==> src/rtl/buz_sched_if.sv <==
// -----------------------------------------------------------------------------
// buz_sched_if
// Purpose : groups the request/alarm signals of the buzzer scheduler.
// Signals : req   [2:0] per-requester job request (bit 2 highest priority)
//           mute        level, silences buzz only
//           buzz        registered buzzer drive
//           relay       registered relay drive
//           gnt   [2:0] registered one-hot grant of the active job
//           busy        registered, high while a job or its gap is running
//           done        registered one-cycle pulse on normal job completion
// Modports: master = request source (drives req/mute)
//           slave  = scheduler (drives buzz/relay/gnt/busy/done)
// -----------------------------------------------------------------------------
interface buz_sched_if;
   logic [2:0] req;
   logic       mute;
   logic       buzz;
   logic       relay;
   logic [2:0] gnt;
   logic       busy;
   logic       done;

   modport master (
      output req,
      output mute,
      input  buzz,
      input  relay,
      input  gnt,
      input  busy,
      input  done
   );

   modport slave (
      input  req,
      input  mute,
      output buzz,
      output relay,
      output gnt,
      output busy,
      output done
   );
endinterface

==> src/rtl/buz_sched.sv <==
// -----------------------------------------------------------------------------
// buz_sched
// Purpose : priority scheduler for three buzzer/relay alarm jobs. Each job k
//           plays BEEPSk ON/OFF pairs of HALF_Pk cycles per half, followed by
//           GAP_CYC silent cycles. Requests are latched in a pending register
//           and served highest bit first, one job at a time.
// Ports   : i_clk    system clock, all state on the rising edge
//           i_rst_n  asynchronous active-low reset
//           bus      buz_sched_if.slave (req, mute in; buzz, relay, gnt,
//                    busy, done out; all outputs registered)
// Config  : BUZ_SCHED_PREEMPT_EN defined -> a pending request above the active
//           grant aborts the running job (no DONE, no GAP) and starts at once.
//           Undefined (default) -> no preemption.
// -----------------------------------------------------------------------------
module buz_sched #(
   parameter int unsigned HALF_P0 = 50000000,
   parameter int unsigned HALF_P1 = 25000000,
   parameter int unsigned HALF_P2 = 12500000,
   parameter int unsigned BEEPS0  = 2,
   parameter int unsigned BEEPS1  = 3,
   parameter int unsigned BEEPS2  = 4,
   parameter int unsigned GAP_CYC = 5000000
) (
   input  logic       i_clk,
   input  logic       i_rst_n,
   buz_sched_if.slave bus
);

   localparam logic [1:0] ST_IDLE = 2'd0;
   localparam logic [1:0] ST_ON   = 2'd1;
   localparam logic [1:0] ST_OFF  = 2'd2;
   localparam logic [1:0] ST_GAP  = 2'd3;

   // Last count value of each phase (counters run 0 .. N-1)
   localparam logic [25:0] HALF_LAST0 = 26'(HALF_P0 - 1);
   localparam logic [25:0] HALF_LAST1 = 26'(HALF_P1 - 1);
   localparam logic [25:0] HALF_LAST2 = 26'(HALF_P2 - 1);
   localparam logic [25:0] GAP_LAST   = 26'(GAP_CYC - 1);
   localparam logic [3:0]  BEEPS0_W   = 4'(BEEPS0);
   localparam logic [3:0]  BEEPS1_W   = 4'(BEEPS1);
   localparam logic [3:0]  BEEPS2_W   = 4'(BEEPS2);

   logic [1:0]  r_state;
   logic [2:0]  r_pend;
   logic [1:0]  r_idx;
   logic [25:0] r_pcnt;
   logic [3:0]  r_bcnt;
   logic        r_buzz;
   logic        r_relay;
   logic [2:0]  r_gnt;
   logic        r_busy;
   logic        r_done;

   logic [1:0]  w_state_next;
   logic [2:0]  w_pend_next;
   logic [1:0]  w_idx_next;
   logic [25:0] w_pcnt_next;
   logic [3:0]  w_bcnt_next;
   logic [2:0]  w_gnt_next;
   logic        w_done_next;
   logic [2:0]  w_grant_clr;
   logic [1:0]  w_hi_idx;
   logic [25:0] w_half_last;
   logic [3:0]  w_beeps;
   logic [2:0]  w_above_mask;

   // Pending bits: a request in the same cycle as the grant wins over the
   // clear, so the same requester gets a fresh job later.
   genvar gi;
   generate
      for (gi = 0; gi < 3; gi++) begin : g_pend
         assign w_pend_next[gi] = (r_pend[gi] & ~w_grant_clr[gi]) | bus.req[gi];
      end
   endgenerate

   // Highest pending requester
   always_comb begin
      w_hi_idx = 2'd0;
      if (r_pend[2])      w_hi_idx = 2'd2;
      else if (r_pend[1]) w_hi_idx = 2'd1;
   end

   // Timing of the currently granted requester
   always_comb begin
      w_half_last  = HALF_LAST0;
      w_beeps      = BEEPS0_W;
      w_above_mask = 3'b110;
      case (r_idx)
         2'd1: begin
            w_half_last  = HALF_LAST1;
            w_beeps      = BEEPS1_W;
            w_above_mask = 3'b100;
         end
         2'd2: begin
            w_half_last  = HALF_LAST2;
            w_beeps      = BEEPS2_W;
            w_above_mask = 3'b000;
         end
         default: ;
      endcase
   end

   always_comb begin
      w_state_next = r_state;
      w_idx_next   = r_idx;
      w_pcnt_next  = r_pcnt;
      w_bcnt_next  = r_bcnt;
      w_gnt_next   = r_gnt;
      w_done_next  = 1'b0;
      w_grant_clr  = 3'b000;

      case (r_state)
         ST_IDLE: begin
            if (|r_pend) begin
               w_state_next = ST_ON;
               w_idx_next   = w_hi_idx;
               w_gnt_next   = 3'b001 << w_hi_idx;
               w_grant_clr  = 3'b001 << w_hi_idx;
               w_pcnt_next  = '0;
               w_bcnt_next  = '0;
            end
         end
         ST_ON: begin
            if (r_pcnt == w_half_last) begin
               w_state_next = ST_OFF;
               w_pcnt_next  = '0;
            end else begin
               w_pcnt_next  = r_pcnt + 26'd1;
            end
         end
         ST_OFF: begin
            if (r_pcnt == w_half_last) begin
               w_pcnt_next = '0;
               if (r_bcnt + 4'd1 == w_beeps) begin
                  w_state_next = ST_GAP;
                  w_gnt_next   = 3'b000;
                  w_done_next  = 1'b1;
                  w_bcnt_next  = '0;
               end else begin
                  w_state_next = ST_ON;
                  w_bcnt_next  = r_bcnt + 4'd1;
               end
            end else begin
               w_pcnt_next = r_pcnt + 26'd1;
            end
         end
         default: begin // ST_GAP
            if (r_pcnt == GAP_LAST) begin
               w_state_next = ST_IDLE;
               w_pcnt_next  = '0;
            end else begin
               w_pcnt_next  = r_pcnt + 26'd1;
            end
         end
      endcase

`ifdef BUZ_SCHED_PREEMPT_EN
      // A higher pending requester overrides whatever the running job was
      // about to do; the aborted job is simply forgotten.
      if (((r_state == ST_ON) || (r_state == ST_OFF)) && ((r_pend & w_above_mask) != 3'b000)) begin
         w_state_next = ST_ON;
         w_idx_next   = w_hi_idx;
         w_gnt_next   = 3'b001 << w_hi_idx;
         w_grant_clr  = 3'b001 << w_hi_idx;
         w_pcnt_next  = '0;
         w_bcnt_next  = '0;
         w_done_next  = 1'b0;
      end
`endif
   end

   // Outputs are registered from the next state so they line up with it
   always_ff @(posedge i_clk or negedge i_rst_n) begin
      if (!i_rst_n) begin
         r_state <= ST_IDLE;
         r_pend  <= '0;
         r_idx   <= '0;
         r_pcnt  <= '0;
         r_bcnt  <= '0;
         r_buzz  <= 1'b0;
         r_relay <= 1'b0;
         r_gnt   <= '0;
         r_busy  <= 1'b0;
         r_done  <= 1'b0;
      end else begin
         r_state <= w_state_next;
         r_pend  <= w_pend_next;
         r_idx   <= w_idx_next;
         r_pcnt  <= w_pcnt_next;
         r_bcnt  <= w_bcnt_next;
         r_buzz  <= (w_state_next == ST_ON) && !bus.mute;
         r_relay <= (w_state_next == ST_ON) || (w_state_next == ST_OFF);
         r_gnt   <= w_gnt_next;
         r_busy  <= (w_state_next != ST_IDLE);
         r_done  <= w_done_next;
      end
   end

   assign bus.buzz  = r_buzz;
   assign bus.relay = r_relay;
   assign bus.gnt   = r_gnt;
   assign bus.busy  = r_busy;
   assign bus.done  = r_done;

endmodule

==> src/flat_wrapper.sv <==
// flat-port wrapper written by rule: the top's interface ports become plain ports
module buz_sched_flat 
#(
   parameter int unsigned HALF_P0 = 50000000,
   parameter int unsigned HALF_P1 = 25000000,
   parameter int unsigned HALF_P2 = 12500000,
   parameter int unsigned BEEPS0  = 2,
   parameter int unsigned BEEPS1  = 3,
   parameter int unsigned BEEPS2  = 4,
   parameter int unsigned GAP_CYC = 5000000
)
  (i_clk, i_rst_n, bus_req, bus_mute, bus_buzz, bus_relay, bus_gnt, bus_busy, bus_done);
  buz_sched_if bus_i ();
  input  logic i_clk;
  input  logic i_rst_n;
  input wire logic [$bits(bus_i.req)-1:0] bus_req;
  input wire logic [$bits(bus_i.mute)-1:0] bus_mute;
  output wire logic [$bits(bus_i.buzz)-1:0] bus_buzz;
  output wire logic [$bits(bus_i.relay)-1:0] bus_relay;
  output wire logic [$bits(bus_i.gnt)-1:0] bus_gnt;
  output wire logic [$bits(bus_i.busy)-1:0] bus_busy;
  output wire logic [$bits(bus_i.done)-1:0] bus_done;
  assign bus_i.req = bus_req;
  assign bus_i.mute = bus_mute;
  assign bus_buzz = bus_i.buzz;
  assign bus_relay = bus_i.relay;
  assign bus_gnt = bus_i.gnt;
  assign bus_busy = bus_i.busy;
  assign bus_done = bus_i.done;
  buz_sched #(.HALF_P0(HALF_P0), .HALF_P1(HALF_P1), .HALF_P2(HALF_P2), .BEEPS0(BEEPS0), .BEEPS1(BEEPS1), .BEEPS2(BEEPS2), .GAP_CYC(GAP_CYC)) u_core (.i_clk(i_clk), .i_rst_n(i_rst_n), .bus(bus_i));
endmodule
==> config.mk <==
export PLATFORM = asap7
export DESIGN_NAME = buz_sched_flat
export DESIGN_NICKNAME = d
export VERILOG_FILES = /design/src/rtl/buz_sched_if.sv /design/src/rtl/buz_sched.sv /design/src/flat_wrapper.sv
export SDC_FILE = /design/constraint.sdc
export NUM_CORES = 1
export LEC_CHECK = 0
export BUFFER_PORTS_ARGS = -buffer_cell BUFx4_ASAP7_75t_R
export CAP_MARGIN = 10
export CORE_UTILIZATION = 35
export CORNER = TC
export CTS_CLUSTER_SIZE = 25
export DETAILED_ROUTE_END_ITERATION = 10
export PLACE_DENSITY = 0.59
export SYNTH_ARGS = -nofsm -noshare
export SYNTH_HDL_FRONTEND = slang
export SYNTH_SLANG_ARGS = --single-unit
==> constraint.sdc <==
# times in ps, capacitances in fF
create_clock -name i_clk -period 950 [get_ports i_clk]
set_input_delay 47.5 -clock i_clk [delete_from_list [all_inputs] [get_ports i_clk]]
set_output_delay 47.5 -clock i_clk [all_outputs]
set_load 1 [all_outputs]
==> asap7_excerpts/config.mk <==
# Excerpt of asap7/config.mk
# The design's config.mk overrides what is set with ?=.
export DONT_USE_CELLS          = *x1p*_ASAP7* *xp*_ASAP7*
export DONT_USE_CELLS          += SDF* ICG*
export PLACE_DENSITY ?= 0.60
export MIN_ROUTING_LAYER       ?= M2
export MIN_CLK_ROUTING_LAYER   ?= M4
export MAX_ROUTING_LAYER       ?= M7
==> asap7_excerpts/tech.lef <==
# Excerpt of asap7/lef/asap7_tech_1x_201209.lef
LAYER M1
  TYPE ROUTING ;
  DIRECTION VERTICAL ;
  PITCH 0.036 ;
  WIDTH 0.018 ;
END M1
LAYER M2
  TYPE ROUTING ;
  DIRECTION HORIZONTAL ;
  WIDTH 0.018 ;
  PITCH 0.045 0.036 ;
END M2
LAYER M3
  TYPE ROUTING ;
  DIRECTION VERTICAL ;
  PITCH 0.036 ;
  WIDTH 0.018 ;
END M3
LAYER M4
  TYPE ROUTING ;
  DIRECTION HORIZONTAL ;
  PITCH 0.048 ;
  WIDTH 0.024 ;
END M4
LAYER M5
  TYPE ROUTING ;
  DIRECTION VERTICAL ;
  PITCH 0.048 ;
  WIDTH 0.024 ;
END M5
LAYER M6
  TYPE ROUTING ;
  DIRECTION HORIZONTAL ;
  PITCH 0.064 ;
  WIDTH 0.032 ;
END M6
LAYER M7
  TYPE ROUTING ;
  DIRECTION VERTICAL ;
  PITCH 0.064 ;
  WIDTH 0.032 ;
  TYPE ROUTING ;
  DIRECTION VERTICAL ;
END M7
# Excerpt of asap7/lef/asap7sc7p5t_28_R_1x_220121a.lef
SITE asap7sc7p5t
  CLASS CORE ;
  SIZE 0.054 BY 0.270 ;
END asap7sc7p5t
==> asap7_excerpts/setRC.tcl <==
# Excerpt of asap7/setRC.tcl
# kohm/um and fF/um, for estimates until the routed wires are extracted.
set_layer_rc -layer M2 -resistance 4.62311E-02 -capacitance 1.84542E-01
set_layer_rc -layer M3 -resistance 3.63251E-02 -capacitance 1.53955E-01
set_layer_rc -layer M4 -resistance 2.03083E-02 -capacitance 1.89434E-01
set_layer_rc -layer M5 -resistance 1.93005E-02 -capacitance 1.71593E-01
set_layer_rc -layer M6 -resistance 1.18619E-02 -capacitance 1.76146E-01
set_layer_rc -layer M7 -resistance 1.25311E-02 -capacitance 1.47030E-01
set_wire_rc -signal -resistance 3.23151E-02 -capacitance 1.73323E-01
set_wire_rc -clock -resistance 5.13971E-02 -capacitance 1.44549E-01
==> asap7_excerpts/cells.lib <==
/* Excerpt of the cell library that the flow read, with its values unchanged. Cells: for some kinds
   of gate, the type with the most total area after synthesis (run 1). Some cells of the worst setup
   path after synthesis (run 1) are included. Delay tables are given for some arcs of that path, cut
   to the rows and columns near its slews and loads. Further tables are examples, with their first
   few index points only. Units and nominal conditions, the same in each file, are given once.
   Everything else is left out. */
/* asap7/lib/NLDM/asap7sc7p5t_INVBUF_RVT_TT_nldm_220122.lib.gz */
library (asap7sc7p5t_INVBUF_RVT_TT_nldm_211120) {
  delay_model : table_lookup;
  capacitive_load_unit (1,ff);
  leakage_power_unit : "1pW";
  time_unit : "1ps";
  voltage_unit : "1V";
  nom_temperature : 25;
  nom_voltage : 0.7;
  operating_conditions (PVT_0P7V_25C) {
    process : 1;
    temperature : 25;
    voltage : 0.7;
  }
  lu_table_template (delay_template_7x7_x1) {
    variable_1 : input_net_transition;
    variable_2 : total_output_net_capacitance;
  }
  cell (BUFx3_ASAP7_75t_R) {
    area : 0.08748;
    pin (Y) {
      direction : output;
      function : "A";
      timing () {
        related_pin : "A";
        timing_sense : positive_unate;
        timing_type : combinational;
        cell_fall (delay_template_7x7_x1) {
          index_1 ("10, 20, 40");
          index_2 ("5.76, 11.52");
          values ( \
            "24.3236, 30.9962", \
            "27.9728, 34.4761", \
            "34.4179, 41.1153" \
          );
        }
      }
    }
    pin (A) {
      direction : input;
      capacitance : 0.62959;
    }
  }
}
/* asap7/lib/NLDM/asap7sc7p5t_SEQ_RVT_TT_nldm_220123.lib */
library (asap7sc7p5t_SEQ_RVT_TT_nldm_220123) {
  lu_table_template (delay_template_7x7) {
    variable_1 : input_net_transition;
    variable_2 : total_output_net_capacitance;
  }
  power_lut_template (passive_power_template_7x1) {
    variable_1 : input_transition_time;
  }
  cell (DFFASRHQNx1_ASAP7_75t_R) {
    area : 0.37908;
    leakage_power () {
      value : 288.555;
    }
    pin (QN) {
      direction : output;
      function : "IQN";
      timing () {
        related_pin : "CLK";
        timing_sense : non_unate;
        timing_type : rising_edge;
        cell_fall (delay_template_7x7) {
          index_1 ("5, 10, 20");
          index_2 ("2.88, 5.76");
          values ( \
            "67.2161, 80.6453", \
            "68.9454, 82.3745", \
            "72.3062, 85.7377" \
          );
        }
      }
    }
    pin (CLK) {
      direction : input;
      capacitance : 0.462899;
      internal_power () {
        when : "(!D * !RESETN * !SETN * !QN)";
        rise_power (passive_power_template_7x1) {
          index_1 ("5, 10, 20");
          values ( \
            "0.267014, 0.264108, 0.259228" \
          );
        }
      }
    }
    pin (D) {
      direction : input;
      capacitance : 0.561679;
    }
    pin (RESETN) {
      direction : input;
      capacitance : 0.73979;
    }
    pin (SETN) {
      direction : input;
      capacitance : 1.07945;
    }
    ff (IQN,IQNN) {
      clear : "!SETN";
      clocked_on : "CLK";
      next_state : "!D";
      preset : "!RESETN";
    }
  }
}
/* asap7/lib/NLDM/asap7sc7p5t_SIMPLE_RVT_TT_nldm_211120.lib.gz */
library (asap7sc7p5t_SIMPLE_RVT_TT_nldm_211120) {
  lu_table_template (delay_template_7x7_x1) {
    variable_1 : input_net_transition;
    variable_2 : total_output_net_capacitance;
  }
  cell (AND3x1_ASAP7_75t_R) {
    area : 0.08748;
    leakage_power () {
      value : 100.76;
    }
    pin (Y) {
      direction : output;
      function : "(A * B * C)";
    }
    pin (A) {
      direction : input;
      capacitance : 0.589755;
    }
    pin (B) {
      direction : input;
      capacitance : 0.553015;
    }
    pin (C) {
      direction : input;
      capacitance : 0.55229;
    }
  }
  cell (AND3x2_ASAP7_75t_R) {
    area : 0.10206;
    pin (Y) {
      direction : output;
      function : "(A * B * C)";
      timing () {
        related_pin : "C";
        timing_sense : positive_unate;
        timing_type : combinational;
        cell_rise (delay_template_7x7_x1) {
          index_1 ("5, 10, 20");
          index_2 ("1.44, 2.88");
          values ( \
            "28.4728, 32.6831", \
            "29.4697, 33.7003", \
            "31.2282, 35.4503" \
          );
        }
      }
    }
    pin (A) {
      direction : input;
      capacitance : 0.590458;
    }
    pin (B) {
      direction : input;
      capacitance : 0.550805;
    }
    pin (C) {
      direction : input;
      capacitance : 0.584114;
    }
  }
  cell (NAND2x1_ASAP7_75t_R) {
    area : 0.08748;
    leakage_power () {
      value : 91.2355;
    }
    pin (Y) {
      direction : output;
      function : "(!A) + (!B)";
      timing () {
        related_pin : "B";
        timing_sense : negative_unate;
        timing_type : combinational;
        cell_rise (delay_template_7x7_x1) {
          index_1 ("10, 20, 40");
          index_2 ("0.72, 1.44");
          values ( \
            "10.162, 13.1686", \
            "13.3084, 16.7799", \
            "17.7759, 22.5123" \
          );
        }
      }
    }
    pin (A) {
      direction : input;
      capacitance : 0.990183;
    }
    pin (B) {
      direction : input;
      capacitance : 0.990331;
    }
  }
  cell (OR4x1_ASAP7_75t_R) {
    area : 0.10206;
    pin (Y) {
      direction : output;
      function : "(A) + (B) + (C) + (D)";
      timing () {
        related_pin : "A";
        timing_sense : positive_unate;
        timing_type : combinational;
        cell_fall (delay_template_7x7_x1) {
          index_1 ("40, 80");
          index_2 ("2.88, 5.76");
          values ( \
            "51.1899, 62.2446", \
            "60.4767, 71.8602" \
          );
        }
      }
      timing () {
        related_pin : "C";
        timing_sense : positive_unate;
        timing_type : combinational;
        cell_fall (delay_template_7x7_x1) {
          index_1 ("20, 40");
          index_2 ("0.72, 1.44, 2.88");
          values ( \
            "39.0437, 43.1296, 49.7185", \
            "42.902, 46.9748, 53.553" \
          );
        }
      }
    }
    pin (A) {
      direction : input;
      capacitance : 0.596175;
    }
    pin (B) {
      direction : input;
      capacitance : 0.551855;
    }
    pin (C) {
      direction : input;
      capacitance : 0.547777;
    }
    pin (D) {
      direction : input;
      capacitance : 0.567232;
    }
  }
  cell (OR5x1_ASAP7_75t_R) {
    area : 0.11664;
    pin (Y) {
      direction : output;
      function : "(A) + (B) + (C) + (D) + (E)";
      timing () {
        related_pin : "E";
        timing_sense : positive_unate;
        timing_type : combinational;
        cell_fall (delay_template_7x7_x1) {
          index_1 ("20, 40");
          index_2 ("0.72, 1.44, 2.88");
          values ( \
            "48.4148, 52.9409, 60.2208", \
            "51.6454, 56.1852, 63.4548" \
          );
        }
      }
    }
    pin (A) {
      direction : input;
      capacitance : 0.516661;
    }
    pin (B) {
      direction : input;
      capacitance : 0.469667;
    }
    pin (C) {
      direction : input;
      capacitance : 0.468006;
    }
    pin (D) {
      direction : input;
      capacitance : 0.468636;
    }
    pin (E) {
      direction : input;
      capacitance : 0.505944;
    }
  }
}
== Yosys cells after proc, flatten, opt, wreduce, memory -nomap -nowiden ==
Index checks and enable logic that the tools add are counted.

* $add $sub $neg: 2
* Eq/ne operators: 12
* Shift operators: 1
* Muxes and demuxes: 27
* Bitwise gates (word level): 9
* Reduce and logical (&&, ||, !) cells: 11

{| class="wikitable"
|+ Operator list
! kind !! count
|-
| $pmux 26 s2 || 2
|-
| $mux 26 || 3
|-
| $add 26x1->26 const B || 1
|-
| $eq 26x23->1 const B || 1
|-
| $eq 26x26->1 || 1
|-
| $mux 3 || 5
|-
| $mux 2 || 6
|-
| $mux 4 || 3
|-
| $pmux 3 s2 || 2
|-
| $pmux 4 s2 || 1
|-
| $eq 2x1->1 const B || 3
|-
| $eq 2x2->1 const B || 3
|-
| $ne 2x1->1 const B || 3
|-
| $pmux 2 s3 || 1
|-
| $add 4x1->4 const B || 1
|-
| $eq 4x3->1 || 1
|-
| $mux 1 || 4
|-
| $reduce_and 4->1 || 1
|-
| $reduce_bool 2->1 || 2
|-
| $and 1x1->1 || 3
|-
| $not 1->1 || 3
|-
| $or 1x1->1 || 3
|-
| $reduce_and 3->1 || 1
|-
| $reduce_or 3->1 || 1
|-
| 7 further kinds || 7
|}

* Register bits after elaboration: 44
* Input bits: 6
* Output and inout bits: 7

== Depth between registers and ports, before layout ==
Gate-level depths: netlist (run 1).

* Depth in word-level cells: 8
* Mapped depth: 8

== Least setup slack after synthesis (run 1) ==
No wires, ideal clock.

* Path type: reg2reg
* Start: register u_core.r_pcnt[0]
* End: register u_core.r_pcnt[19]
* Library setup time: 19.9 ps
* Data arrival time: 358.1 ps
* Required time: 930.1 ps
* Setup slack: 572.0 ps
* Stages on the path, launching flop included: 8
* Clock period less this slack: 378.0 ps
* Cells stage by stage: DFFASRHQNx1 OR4x1 OR5x1 OR5x1 BUFx3 OR4x1 NAND2x1 AND3x2

* Cells in the longest elaborated chain, start to end: 3
* Elaborated cells on any way between the ends: 6
* Those cells by class: add/sub (1); eq/ne (2); mux (3)

{| class="wikitable"
|+ Ends and longest elaborated chain
! what !! line !! text
|-
| from (decl) || buz_sched.sv:46 || <nowiki>logic [25:0] r_pcnt;</nowiki>
|-
| from (signal assigned) || buz_sched.sv:189 || <nowiki>r_pcnt <= w_pcnt_next;</nowiki>
|-
| $add 26x1->26 (tied with other cells) || buz_sched.sv:128, buz_sched.sv:144, buz_sched.sv:152 ||
|-
| $mux 26 (on tied branches) || buz_sched.sv:148, buz_sched.sv:124, buz_sched.sv:132 ||
|-
| $pmux 26 s2 * || buz_sched.sv:112 || <nowiki>case (r_state)</nowiki>
|}

Mark *: on every way between the ends. The rest lies on a longest branch, timed or not.
A chain may end at the register's enable or synchronous reset.

== Worst setup path after layout (run 1) ==
* Start: register u_core.r_state[0]
* End: register u_core.r_pcnt[20]

* Cells in the longest elaborated chain, start to end: 3
* Elaborated cells on any way between the ends: 6
* Those cells by class: eq/ne (3); mux (1); reduce/logical (2)

{| class="wikitable"
|+ Ends and longest elaborated chain
! what !! line !! text
|-
| from (decl) || buz_sched.sv:43 || <nowiki>logic [1:0] r_state;</nowiki>
|-
| from (signal assigned) || buz_sched.sv:186 || <nowiki>r_state <= w_state_next;</nowiki>
|-
| $eq 2x1->1 / $eq 2x2->1 (equally long branches) || buz_sched.sv:112 ||
|-
| $reduce_or 2->1 (no line) || n/a ||
|-
| $pmux 26 s2 || buz_sched.sv:112 ||
|}

Parallel ways exist; a longest one is shown, timed or not.

== Use of the excerpt's cells after synthesis (run 1) ==
{| class="wikitable"
|+ Instances and area
! cell type !! count !! area (um2)
|-
| DFFASRHQNx1 || 44 || 16.680
|-
| NAND2x1 || 31 || 2.712
|-
| AND3x1 || 25 || 2.187
|-
| OR5x1 || 9 || 1.050
|-
| OR4x1 || 7 || 0.714
|-
| BUFx3 || 2 || 0.175
|-
| AND3x2 || 1 || 0.102
|-
| types not in the excerpt (27) || 167 || 15.994
|-
| all cells || 286 || 39.614
|}

== Slew, load and delay along the worst setup path after synthesis (run 1) ==
No wires, ideal clock.

* Path type: reg2reg
* Clock arrival at the launching flip-flop: 0.0 ps

{| class="wikitable"
|+ Arcs
! cell type !! timing arc !! edge in and out !! slew at the input (ps) !! output load (fF) !! arc delay (ps) !! arrival at the output (ps)
|-
| DFFASRHQNx1 || CLK->QN || rise->fall || 0.0 || 3.20 || 67.0 || 67.0
|-
| OR4x1 || A->Y || fall->fall || 40.2 || 3.64 || 54.2 || 121.1
|-
| OR5x1 || C->Y || fall->fall || 33.8 || 3.11 || 61.6 || 182.7
|-
| OR5x1 || E->Y || fall->fall || 33.1 || 2.25 || 59.2 || 241.9
|-
| BUFx3 || A->Y || fall->fall || 27.4 || 6.86 || 31.6 || 273.5
|-
| OR4x1 || C->Y || fall->fall || 20.2 || 1.53 || 43.6 || 317.1
|-
| NAND2x1 || B->Y || fall->rise || 20.0 || 0.58 || 12.6 || 329.7
|-
| AND3x2 || C->Y || rise->rise || 18.6 || 0.56 || 28.4 || 358.1
|}

* Data arrival time: 358.1 ps
* Required time: 930.1 ps
* Setup slack: 572.0 ps

==> impl_results.md, run 1 <==
* Synth area leader: DFFASRHQNx1
* Die height at 12.64 um
* Setup CP Type: reg -> reg
* CTS tree: built
* Endpoints failing hold at 0
* Final period utilization at 47.15%
* I/O pin count at 13
* Area Growth Syn to Fin at 12.55%
* First DRT Iteration DRCs at 58
* Max-cap violations at 0
* Final HPWL DP at 525.1 um
* # nets final at 339
* Core Rows at 39
* CP required at 991 ps
* Cells after synthesis at 286
* Antenna Violating Nets Remaining at 0
* Final setup TNS at 0 ps
* Critical Path Fanout Max at 13
* FFs w/ async S/R, synth at 100.0%
* Clock-pin transition on the worst setup and hold timing paths at 43 ps
* Post-synth top area share at 42.11%
* Root buf cell: BUFx2
* Vias in the first global route at 2520
* Vias per cell at 6.415
* Status: finished clean
* Fill cells at 551
* Post-Route WL at 715 um
* RD Place Congestion at 0.5342
* Cts bufs inserted at 5
* Crit end category: flip-flop
* Largest net degree at the start of global routing at 45
* Pwr dens at 1599 nW/um2
* Peak VDD IR at 0.5976 mV
* Avg WL per Cell at 1.735 um
* Delay of the slowest critical-path stage at 100 ps
* Ys Warns at 1
* Detailed-route via count at 2643
* Unrepaired setup endpoints after global routing: no
* Clock Path Buffers at 2
* Layout cell share with drive strength beyond 1 at 22.75%
* CP delay by family, top: simple AND/OR/NAND/NOR gates
* Die Width at 12.64 um
* Hold WC Path Type: in -> reg
* Fin util at 40.01%
* DIE AREA at 159.7 um2
* CTS Sinks at 44
* Final Max Slew Viols at 0
* GR Overflow Total at 0
* Max Freq at 2232 MHz
* Pleak at 33.05 nW
* Final Critical Period at 448.0 ps
* Critical Path Start Type: flip-flop
* 1st-pass router iterations at 3
* Final Cell Area at 44.59 um2
* Clock latency on the worst-skew pair at 57 ps
* H-tree depth at 2
* # resized after CTS at 0
* Initial Util at 35.54%
* First-pass GRT wire length at 1200 um
* Mean Syn Cell Area at 0.1385 um2
* Synthesized flop and latch total at 44
* Critical path's most frequent cell: OR5x1
* Clk_skew at 6.242 ps
* CP bufs+invs at 0
* # setup viols final at 0
* Distinct cells, synth at 34
* Slowest CP cell: DFFASRHQNx1
* Top_reg_cell synth: DFFASRHQNx1
* Slew @ Worst Pin at 126.6 ps
* Core area at 111.5 um2
* Antenna cells at 0
* Port Buf Inserts at 12
* Synth area leaders: DFFASRHQNx1, NAND2x1, AND3x1
* Worst slew margin at 60.43%
* GRT Total Usage at 5.605%
* Sequential share of the synthesized area at 42.11%
* Mapped cell area at 39.61 um2
* Area after DPL at 43.73 um2
* Arr. time, crit path at 489 ps
* DR DRC count at 0
* Cells along the critical path: AND5x2, OR5x1, OR5x1, OR4x1, XOR2x2, AND2x2
[worst paths after layout]
| kind | slack [ps] | startpoint | to | cells after the start |
|---|---|---|---|---|
| min in group asynchronous | 16 | i_rst_n | u_core.r_pend[0]$_DFF_PN0_ | 2 |
| worst min register to register | 69 | u_core.r_pcnt[3]$_DFFE_PN0P_ | u_core.r_pcnt[3]$_DFFE_PN0P_ | 2 |
| worst max-delay path | 502 | u_core.r_state[0]$_DFF_PN0_ | u_core.r_pcnt[20]$_DFFE_PN0P_ | 6 |
| worst max register to register | 502 | u_core.r_state[0]$_DFF_PN0_ | u_core.r_pcnt[20]$_DFFE_PN0P_ | 6 |
| worst min-delay path | 6 | bus_req[1] | u_core.r_pend[1]$_DFF_PN0_ | 3 |
| max in group asynchronous | 896 | i_rst_n | u_core.r_pcnt[11]$_DFFE_PN0P_ | 2 |
[layer usage]
metal | share of wire (%) | routed length, um | up-vias | track usage [%]
M4 | 5.2 | 37 | 12 | 1.381
M3 | 51 | 365 | 82 | 11.56
M1 | - | - | 1046 | -
M2 | 42 | 303 | 1503 | 13.18
M6 | 0 | 0 | 0 | 0
M5 | 1.3 | 9 | 0 | 1.121
M7 | 0 | 0 | - | 0
[cell usage after synthesis (2+ instances only)]
library cell / instances
AO32x1: 5
AO21x1: 12
BUFx2: 13
OR5x1: 9
NOR3x1: 2
OR4x1: 7
AO211x2: 2
INVx1: 30
OA21x2: 5
AND2x2: 14
OAI22x1: 4
OAI21x1: 8
XOR2x2: 8
NOR2x1: 6
AND3x1: 25
DFFASRHQNx1: 44
AOI211x1: 2
OA211x2: 5
OA22x2: 2
NAND2x1: 31
AND5x1: 3
AND4x1: 2
OR3x1: 22
BUFx3: 2
OR2x2: 14
[worst min-delay path: stages]
cell,delay (ps)
BUFx4,22
INVx1,9
OAI21x1,7
[registers in the layout, indices dropped and copies added, names as in the netlist]
| signal | flops |
|---|---|
| u_core.bus.busy | 1 |
| u_core.bus.buzz | 1 |
| u_core.bus.done | 1 |
| u_core.bus.gnt | 3 |
| u_core.bus.relay | 1 |
| u_core.r_bcnt | 4 |
| u_core.r_idx | 2 |
| u_core.r_pcnt | 26 |
| u_core.r_pend | 3 |
| u_core.r_state | 2 |
[area by class of cell]
cell class                      instances  area (um2)  area share [%]
Clock buffer                            7      0.7144           1.602
Clock inverter                          1     0.07290          0.1635
Inverter                               30       1.312           2.943
Multi-Input combinational cell        195       20.31           45.55
Sequential cell                        44       16.68           37.41
Tap cell                               78       2.274           5.101
Tie cell                               44       1.925           4.317
Timing Repair Buffer                   13       1.298           2.910
[cells by family after synthesis]
group,synth area share (%)
compound gates,14.83
xor+xnor,3.644
buf+inv,6.515
flops,42.11
other cells,0.1104
simple gates,32.79
[through the flow]
stage	power, mW	setup slack, ps	cells	hold WS (ps)
floorplan	0.03937	572.0	329	26.34
global placement	0.04147	517.4	403	71.27
detailed placement	0.04148	511.9	403	71.25
CTS	0.07201	502.6	411	2.551
global route	0.07424	488.2	412	2.215
finish	0.07130	502.0	412	6.113
[power by group]
group	internal, mW	switching (mW)
clock network	0.0129	0.0182
registers	0.0341	0.000520
logic	0.00204	0.00356
total	0.0490	0.0223
[timing repair]
item                                   in CTS  in global routing
setup buffers                               0                  0
hold buffers                                0                  1
endpoints found under the hold margin       0                  2
[cell usage in the layout (no fill, tap or decap), types with 3 or more instances in the layout]
cell,synthesis,layout
DFFASRHQNx1,44,44
TIEHIx1,1,44
NAND2x1,31,31
INVx1,30,30
AND3x1,25,25
OR3x1,22,22
OR2x2,14,14
AND2x2,14,14
AO21x1,12,12
BUFx4,0,12
OR5x1,9,9
XOR2x2,8,8
OAI21x1,8,8
OR4x1,7,7
NOR2x1,6,6
BUFx2,13,6
OA211x2,5,5
OA21x2,5,5
AO32x1,5,5
OAI22x1,4,4
AND5x1,3,3
Power figures use the tool's default switching activity.
==> run 2: changes to the inputs <==
--- a/config.mk
+++ b/config.mk
@@ -5,13 +5,14 @@
 export SDC_FILE = /design/constraint.sdc
 export NUM_CORES = 1
 export LEC_CHECK = 0
+export ABC_AREA = 1
 export BUFFER_PORTS_ARGS = -buffer_cell BUFx4_ASAP7_75t_R
 export CAP_MARGIN = 10
 export CORE_UTILIZATION = 35
 export CORNER = TC
 export CTS_CLUSTER_SIZE = 25
 export DETAILED_ROUTE_END_ITERATION = 10
-export PLACE_DENSITY = 0.59
+export PLACE_DENSITY = 0.61
 export SYNTH_ARGS = -nofsm -noshare
 export SYNTH_HDL_FRONTEND = slang
 export SYNTH_SLANG_ARGS = --single-unit
==> constraint.sdc (replaced) <==
# times in ps, capacitances in fF
create_clock -name i_clk -period 390 [get_ports i_clk]
set_input_delay 19.5 -clock i_clk [delete_from_list [all_inputs] [get_ports i_clk]]
set_output_delay 19.5 -clock i_clk [all_outputs]
set_load 1 [all_outputs]
==> run 2 against run 1 <==
Via count grew 18%. Combinational power grew to 16 times the previous value. Wire length grew 22%. Worst setup slack lost 480 ps. Highest routed layer unchanged. Clock skew shrank 2.1 ps. Largest power group unchanged. Non-clock buffer count grew 16. Largest cell class unchanged. Synthesized cell count grew 31%. Critical endpoint is now u_core.r_pcnt[13]$_DFFE_PN0P_.
==> impl_results.md, run 2 <==
* Status: finished clean
* Root buf cell: BUFx4
* Detailed-route via count at 3125 (+18%)
* Main combinational cell family by area after synthesis: simple AND/OR/NAND/NOR gates
* Critical Path Fanout Max at 22 (+9)
* Layout cell share with drive strength beyond 1 at 23.77% (+1.0 points)
* # nets final at 451 (+33%)
* Avg WL per Cell at 1.629 um (-6.1%)
* Area Growth Syn to Fin at 13.12%
* Cells after synthesis at 375 (+31%)
* Most frequent cells in the layout: INVx1, NAND2x1, NOR2x1
* Pwr dens at 5153 nW/um2 (+220%)
* Endpoints failing hold at 0 (unchanged)
* Crit end category: flip-flop
* Clock power frac at 27.1% (-16 points)
* Final Instance Count excl. Fillers at 534 (+30%)
* Dpl ws at 33.91 ps (-478.0 ps)
* Max-cap violations at 0 (unchanged)
* Register share of total power at 42.4% (-6.1 points)
* Initial Util at 35.44% (-0.11 points)
* Clock-pin transition on the worst setup and hold timing paths at 24 ps (-19 ps)
* DIE AREA at 195.5 um2 (+22%)
* Distinct cells, synth at 35 (+2.9%)
* Top-count cell post-synth: INVx1
* First DRT Iteration DRCs at 55 (-5.2%)
* Antenna cells at 0 (unchanged)
* Max Freq at 2737 MHz (+23%)
* Top_reg_cell synth: DFFASRHQNx1
* Cts bufs inserted at 5 (unchanged)
* Post-Route WL at 870 um (+22%)
* Core area at 141.8 um2 (+27%)
* I/O pin count at 13 (unchanged)
* First-pass GRT wire length at 1433 um (+19%)
* Peak VDD IR at 1.299 mV (+120%)
* Logic pwr share at 30.5% (+23 points)
* Vias in the first global route at 2958 (+17%)
* Synth area leaders: DFFASRHQNx1, NAND2x1, NOR2x1
* Sequential share of the synthesized area at 33.20% (-8.9 points)
* FFs w/ async S/R, synth at 100.0% (unchanged)
* Die height at 13.98 um (+11%)
* Final HPWL DP at 710.2 um (+35%)
* Unrepaired setup endpoints after global routing: no
* Total placed cells including tap cells at 517 (+28%)
* Vias per cell at 5.852 (-8.8%)
* Mean Syn Cell Area at 0.1340 um2 (-3.3%)
* Arr. time, crit path at 408 ps (-81 ps)
* Final Max Slew Viols at 0 (unchanged)
* Synthesized flop and latch total at 44 (unchanged)
* Final setup TNS at 0 ps (unchanged)
* Largest net degree at the start of global routing at 45 (unchanged)
* CTS tree: built
* Sw frac at 35.92% (+4.6 points)
* CTS Sinks at 44 (unchanged)
* # setup viols final at 0 (unchanged)
* 1st-pass router iterations at 2 (-1)
* Most common cell after layout, fill and taps aside: INVx1
* Hold WC Path Type: in -> reg
* Post-synthesis adder-cell area fraction at 0% (unchanged)
* Top flop regs: u_core.r_pcnt: 26 flops, u_core.r_bcnt: 4 flops
* Post-synth top cells: INVx1, NAND2x1, NOR2x1
* Clk_skew at 4.140 ps (-2.101 ps)
* Largest register by flop count: u_core.r_pcnt
* Ys Warns at 1 (unchanged)
* Mapped cell area at 50.24 um2 (+27%)
* Setup ws final at 24.63 ps (-477.4 ps)
* Synth area leader: DFFASRHQNx1
* DR DRC count at 0 (unchanged)
* Hold_ws at 13.45 ps (+7.342 ps)
* GRT Total Usage at 5.782% (+0.18 points)
* Die Width at 13.98 um (+11%)
* CP required at 432 ps (-559 ps)
* Setup bufs post-CTS at 0 (unchanged)
* # resized after CTS at 0 (unchanged)
* Pleak at 43.32 nW (+31%)
* RD Place Congestion at 0.5428 (+1.6%)
* Simple-gate share of the synthesized area at 43.38% (+11 points)
* Complex-gate fraction of the synthesized area at 10.62% (-4.2 points)
* Antenna Violating Nets Remaining at 0 (unchanged)
* Post-synth top area share at 33.20% (-8.9 points)
* Slew @ Worst Pin at 192.9 ps (+66.26 ps)
* Cts hold-fix bufs at 6 (+6)
* Number of flip-flops in the largest register at 26 (unchanged)
* Core Rows at 44 (+13%)
* Port Buf Inserts at 12 (unchanged)
* Clock latency on the worst-skew pair at 59 ps (+2 ps)
* Critical Path Start Type: flip-flop
* H-tree depth at 2 (unchanged)
* Psw at 105.2 uW (+370%)
* XOR/XNOR Fraction of Synth Area at 3.860% (+0.22 points)
* GR Overflow Total at 0 (unchanged)
* Setup CP Type: reg -> reg
* Final period utilization at 93.68% (+47 points)
* Worst slew margin at 39.72% (-21 points)
* Final Critical Period at 365.4 ps (-82.59 ps)
* Internal power at 187.6 uW (+280%)
* Clock Path Buffers at 2 (unchanged)
[run 2: cell count changes after synthesis, moves of 13 or more]
cell,change
NAND2x1,+28
INVx1,+31
NOR2x2,+14
NAND3x1,+13
OR2x2,-14
NOR2x1,+41
AND3x1,-17
AND3x4,+15
OAI21x1,+13
OR3x1,-19
[run 2: per-stage QoR]
stage	total power [mW]	utilization [%]	cell area, um2
floorplan	0.2049	-	52.12
global placement	0.2141	39.04	55.35
detailed placement	0.2153	39.04	55.35
CTS	0.2945	39.93	56.61
global route	0.3045	40.09	56.83
finish	0.2928	40.09	56.83
[run 2: path summary, 6_finish.rpt]
kind / to / slack, ps / startpoint / cells past startpoint
worst max register to register: u_core.r_pcnt[13]$_DFFE_PN0P_ / 25 / u_core.r_pcnt[19]$_DFFE_PN0P_ / 10
worst max-delay path: u_core.r_pcnt[13]$_DFFE_PN0P_ / 25 / u_core.r_pcnt[19]$_DFFE_PN0P_ / 10
max in group asynchronous: u_core.r_pcnt[16]$_DFFE_PN0P_ / 318 / i_rst_n / 3
worst min-delay path: u_core.bus.buzz$_DFF_PN0_ / 13 / bus_mute / 5
min in group asynchronous: u_core.bus.gnt[1]$_DFFE_PN0P_ / 33 / i_rst_n / 3
worst min register to register: u_core.r_bcnt[2]$_DFFE_PN0P_ / 55 / u_core.r_bcnt[2]$_DFFE_PN0P_ / 1
[run 2: power groups by stage]
| stage | logic [mW] | registers [mW] | clock network [mW] |
|---|---|---|---|
| final | 0.0892 | 0.124 | 0.0795 |
| after CTS | 0.0893 | 0.124 | 0.0811 |
| after global routing | 0.0937 | 0.125 | 0.0855 |
| after global placement | 0.0873 | 0.127 | 0 |
| after detailed placement | 0.0882 | 0.127 | 0 |
| after floorplan | 0.0833 | 0.122 | 0 |
[run 2: cell type report]
cell class,count,area [um2]
fillers,731,84.94
clock buffers,8,0.8311
multi-input cells,255,29.07
inverters,66,3.120
repair buffers,29,2.639
flip-flops and latches,44,16.68
well taps,88,2.566
tie cells,44,1.925
[run 2: cells by family (layout without fill, tap and decap cells)]
family | Yosys count | in the layout
buffers and inverters | 75 | 103
xor gates and xnor gates | 12 | 12
and+or+nand+nor | 194 | 194
other | 1 | 44
DFF | 44 | 44
AOI/OAI and AO/OA | 49 | 49
[run 2: metal layers]
metal  up-vias  wire, um  global-route usage [%]
M7           -         0                       0
M6           0         0                       0
M5           0        21                   1.599
M4          18        55                   1.654
M3         106       446                   11.91
M2        1745       347                   12.83
M1        1256         -                       -
[run 2: worst max-delay path, stage by stage, from the launching register on]
cell         delay (ps)
DFFASRHQNx1          76
INVx1                32
NAND3x1              33
NOR2x1               22
NAND2x1              20
NOR2x2               18
NAND3x2              22
OAI21x1              25
NAND2x2              19
BUFx6f               29
AND3x4               37
==> run 3: changes to the inputs <==
--- a/config.mk
+++ b/config.mk
@@ -13,6 +13,7 @@
 export CTS_CLUSTER_SIZE = 25
 export DETAILED_ROUTE_END_ITERATION = 10
 export PLACE_DENSITY = 0.61
+export SETUP_SLACK_MARGIN = 40.0
 export SYNTH_ARGS = -nofsm -noshare
 export SYNTH_HDL_FRONTEND = slang
 export SYNTH_SLANG_ARGS = --single-unit
==> run 3 against run 2 <==
Combinational power rose by 23%. Via count up 3.9%. First-iteration DRC count shrank 25%. Highest routed layer is now M6.
==> impl_results.md, run 3 (synthesized netlist as in run 2, its figures left out) <==
* Most common cell after layout, fill and taps aside: NAND2x1
* Peak VDD IR at 1.402 mV (+8.0%)
* M3 Usage GRT at 12.00% (+0.094 points)
* Hold_ws at 13.49 ps (+0.03640 ps)
* RD Place Congestion at 0.5428 (unchanged)
* CTS tree: built
* Area after DPL at 55.35 um2 (unchanged)
* Unrepaired setup endpoints after global routing: no
* Worst Hold Depth at 5 (unchanged)
* # setup viols final at 0 (unchanged)
* Final setup TNS at 0 ps (unchanged)
* GRT M4 Usage at 1.654% (unchanged)
* Critical Path Start Type: flip-flop
* Antenna cells at 0 (unchanged)
* Reg-to-Reg Start: u_core.r_pcnt[5]$_DFFE_PN0P_
* Clock-pin transition on the worst setup and hold timing paths at 27 ps (+2 ps)
* Worst reg2reg path depth at 10 (unchanged)
* Core area at 141.8 um2 (unchanged)
* Status: finished clean
* Clk_skew at 4.438 ps (+0.2981 ps)
* Cts bufs inserted at 5 (unchanged)
* Number of flip-flops in the largest register at 26 (unchanged)
* DIE AREA at 195.5 um2 (unchanged)
* Final Instance Count excl. Fillers at 564 (+5.6%)
* CP required at 432 ps (about the same)
* Clock Path Buffers at 2 (unchanged)
* Root buf cell: BUFx4
* Die height at 13.98 um (unchanged)
* Initial Util at 35.44% (unchanged)
* Pwr dens at 5208 nW/um2 (+1.1%)
* First DRT Iteration DRCs at 41 (-25%)
* Layout cell share with drive strength beyond 1 at 29.62% (+5.9 points)
* Setup CP Type: reg -> reg
* Hold_sp: bus_mute
* Final Critical Period at 341.7 ps (-23.70 ps)
* Max-cap violations at 0 (unchanged)
* Vias per cell at 5.757 (-1.6%)
* Fin util at 42.14% (+2.1 points)
* Reg-to-Reg End: u_core.r_pcnt[15]$_DFFE_PN0P_
* Total placed cells including tap cells at 517 (unchanged)
* Critical Path Fanout Max at 22 (unchanged)
* 1st-pass router iterations at 2 (unchanged)
* H-tree depth at 2 (unchanged)
* CTS Sinks at 44 (unchanged)
* First-pass GRT wire length at 1439 um (+0.42%)
* I/O pin count at 13 (unchanged)
* Final Max Slew Viols at 0 (unchanged)
* Avg WL per Cell at 1.587 um (-2.6%)
* Area Growth Syn to Fin at 18.92%
* GR Overflow Total at 0 (unchanged)
* Pleak at 48.93 nW (+13%)
* Final period utilization at 87.61% (-6.1 points)
* GRT busiest layer: M2
* Worst hold endpoint: u_core.bus.buzz$_DFF_PN0_
* Fill cells at 732 (+0.14%)
* Arr. time, crit path at 383 ps (-25 ps)
* Hold WC Path Type: in -> reg
* Die Width at 13.98 um (unchanged)
* Final Cell Area at 59.75 um2 (+5.1%)
* Top flop regs: u_core.r_pcnt: 26 flops, u_core.r_bcnt: 4 flops
* GRT Total Usage at 5.811% (+0.029 points)
* Most frequent cells in the layout: NAND2x1, INVx1, NOR2x1
* R2R Setup Slk at 48 ps (+24 ps)
* Post-Route WL at 895 um (+2.9%)
* Worst slew margin at 39.87% (+0.15 points)
* Core Rows at 44 (unchanged)
* Max Freq at 2927 MHz (+6.9%)
* Endpoints failing hold at 0 (unchanged)
* Detailed-route via count at 3247 (+3.9%)
* Port Buf Inserts at 12 (unchanged)
* Slew @ Worst Pin at 192.4 ps (-0.4798 ps)
* Largest register by flop count: u_core.r_pcnt
* Largest net degree at the start of global routing at 45 (unchanged)
* Clock latency on the worst-skew pair at 59 ps (about the same)
* # nets final at 481 (+6.7%)
* Antenna Violating Nets Remaining at 0 (unchanged)
* DR DRC count at 0 (unchanged)
* M2 capacity usage during global routing at 12.87% (+0.037 points)
* Crit end category: flip-flop
* Vias in the first global route at 2961 (+0.10%)
* Final HPWL DP at 710.2 um (unchanged)
## run 3: cell count changes in the layout (fill, tap and decap cells not counted), sizes merged
cell / previous run / this run
BUF: 37 / 67
## run 3: worst max-delay path by stage
stage                                        startpoint                       endpoint  slack (ps)  cells after the start
after floorplan             u_core.r_idx[0]$_DFFE_PN0P_   u_core.r_pcnt[2]$_DFFE_PN0P_          66                     11
after global placement    u_core.r_pcnt[19]$_DFFE_PN0P_  u_core.r_pcnt[16]$_DFFE_PN0P_          35                     10
after detailed placement  u_core.r_pcnt[19]$_DFFE_PN0P_  u_core.r_pcnt[15]$_DFFE_PN0P_          34                     10
after CTS                   u_core.r_state[1]$_DFF_PN0_  u_core.r_pcnt[15]$_DFFE_PN0P_          40                      8
after global routing       u_core.r_pcnt[5]$_DFFE_PN0P_  u_core.r_pcnt[15]$_DFFE_PN0P_          39                     10
final                      u_core.r_pcnt[5]$_DFFE_PN0P_  u_core.r_pcnt[15]$_DFFE_PN0P_          48                     10
## run 3: repair_timing
action	CTS	global route
hold buffers	6	3
setup buffers	2	28
pin swaps	0	9
gates cloned	0	0
setup endpoints to repair	22	23
gates resized for setup	2	9
hold endpoints to repair	48	3
## run 3: where the power goes
part	total, mW	internal [mW]	switching (mW)
registers	0.122	0.107	0.0148
logic	0.110	0.0581	0.0516
clock network	0.0797	0.0368	0.0428
total	0.311	0.202	0.109
## run 3: metrics by stage
| step | setup slack, ps | power [mW] |
|---|---|---|
| floorplan | 65.63 | 0.2049 |
| global placement | 34.71 | 0.2141 |
| detailed placement | 33.91 | 0.2153 |
| CTS | 40.08 | 0.2946 |
| global route | 39.10 | 0.3232 |
| finish | 48.33 | 0.3112 |
## run 3: critical path: stages (launching register included)
cell         delay [ps]
DFFASRHQNx1          81
INVx1                27
NAND2x1              21
NOR2x1               14
OAI21x1              20
NOR2x2               18
NAND3x2              22
OAI21x1              23
NAND2x2              18
BUFx10               29
AND3x4               35
## run 3: area by class of cell
| type | count | area (um2) | area share (%) |
|---|---|---|---|
| flip-flops and latches | 44 | 16.68 | 27.92 |
| tie cells | 44 | 1.925 | 3.221 |
| well taps | 88 | 2.566 | 4.295 |
| repair buffers | 59 | 5.438 | 9.102 |
| multi-input cells | 255 | 29.13 | 48.76 |
| clock buffers | 8 | 0.8311 | 1.391 |
| inverters | 66 | 3.178 | 5.320 |
## run 3: metal layers
metal | share of wire (%) | wire [um] | vias up
M3 | 52 | 464 | 105
M4 | 5.9 | 53 | 18
M6 | 0.22 | 2 | 0
M7 | 0 | 0 | -
M5 | 2.2 | 20 | 2
M2 | 40 | 355 | 1806
M1 | - | - | 1316
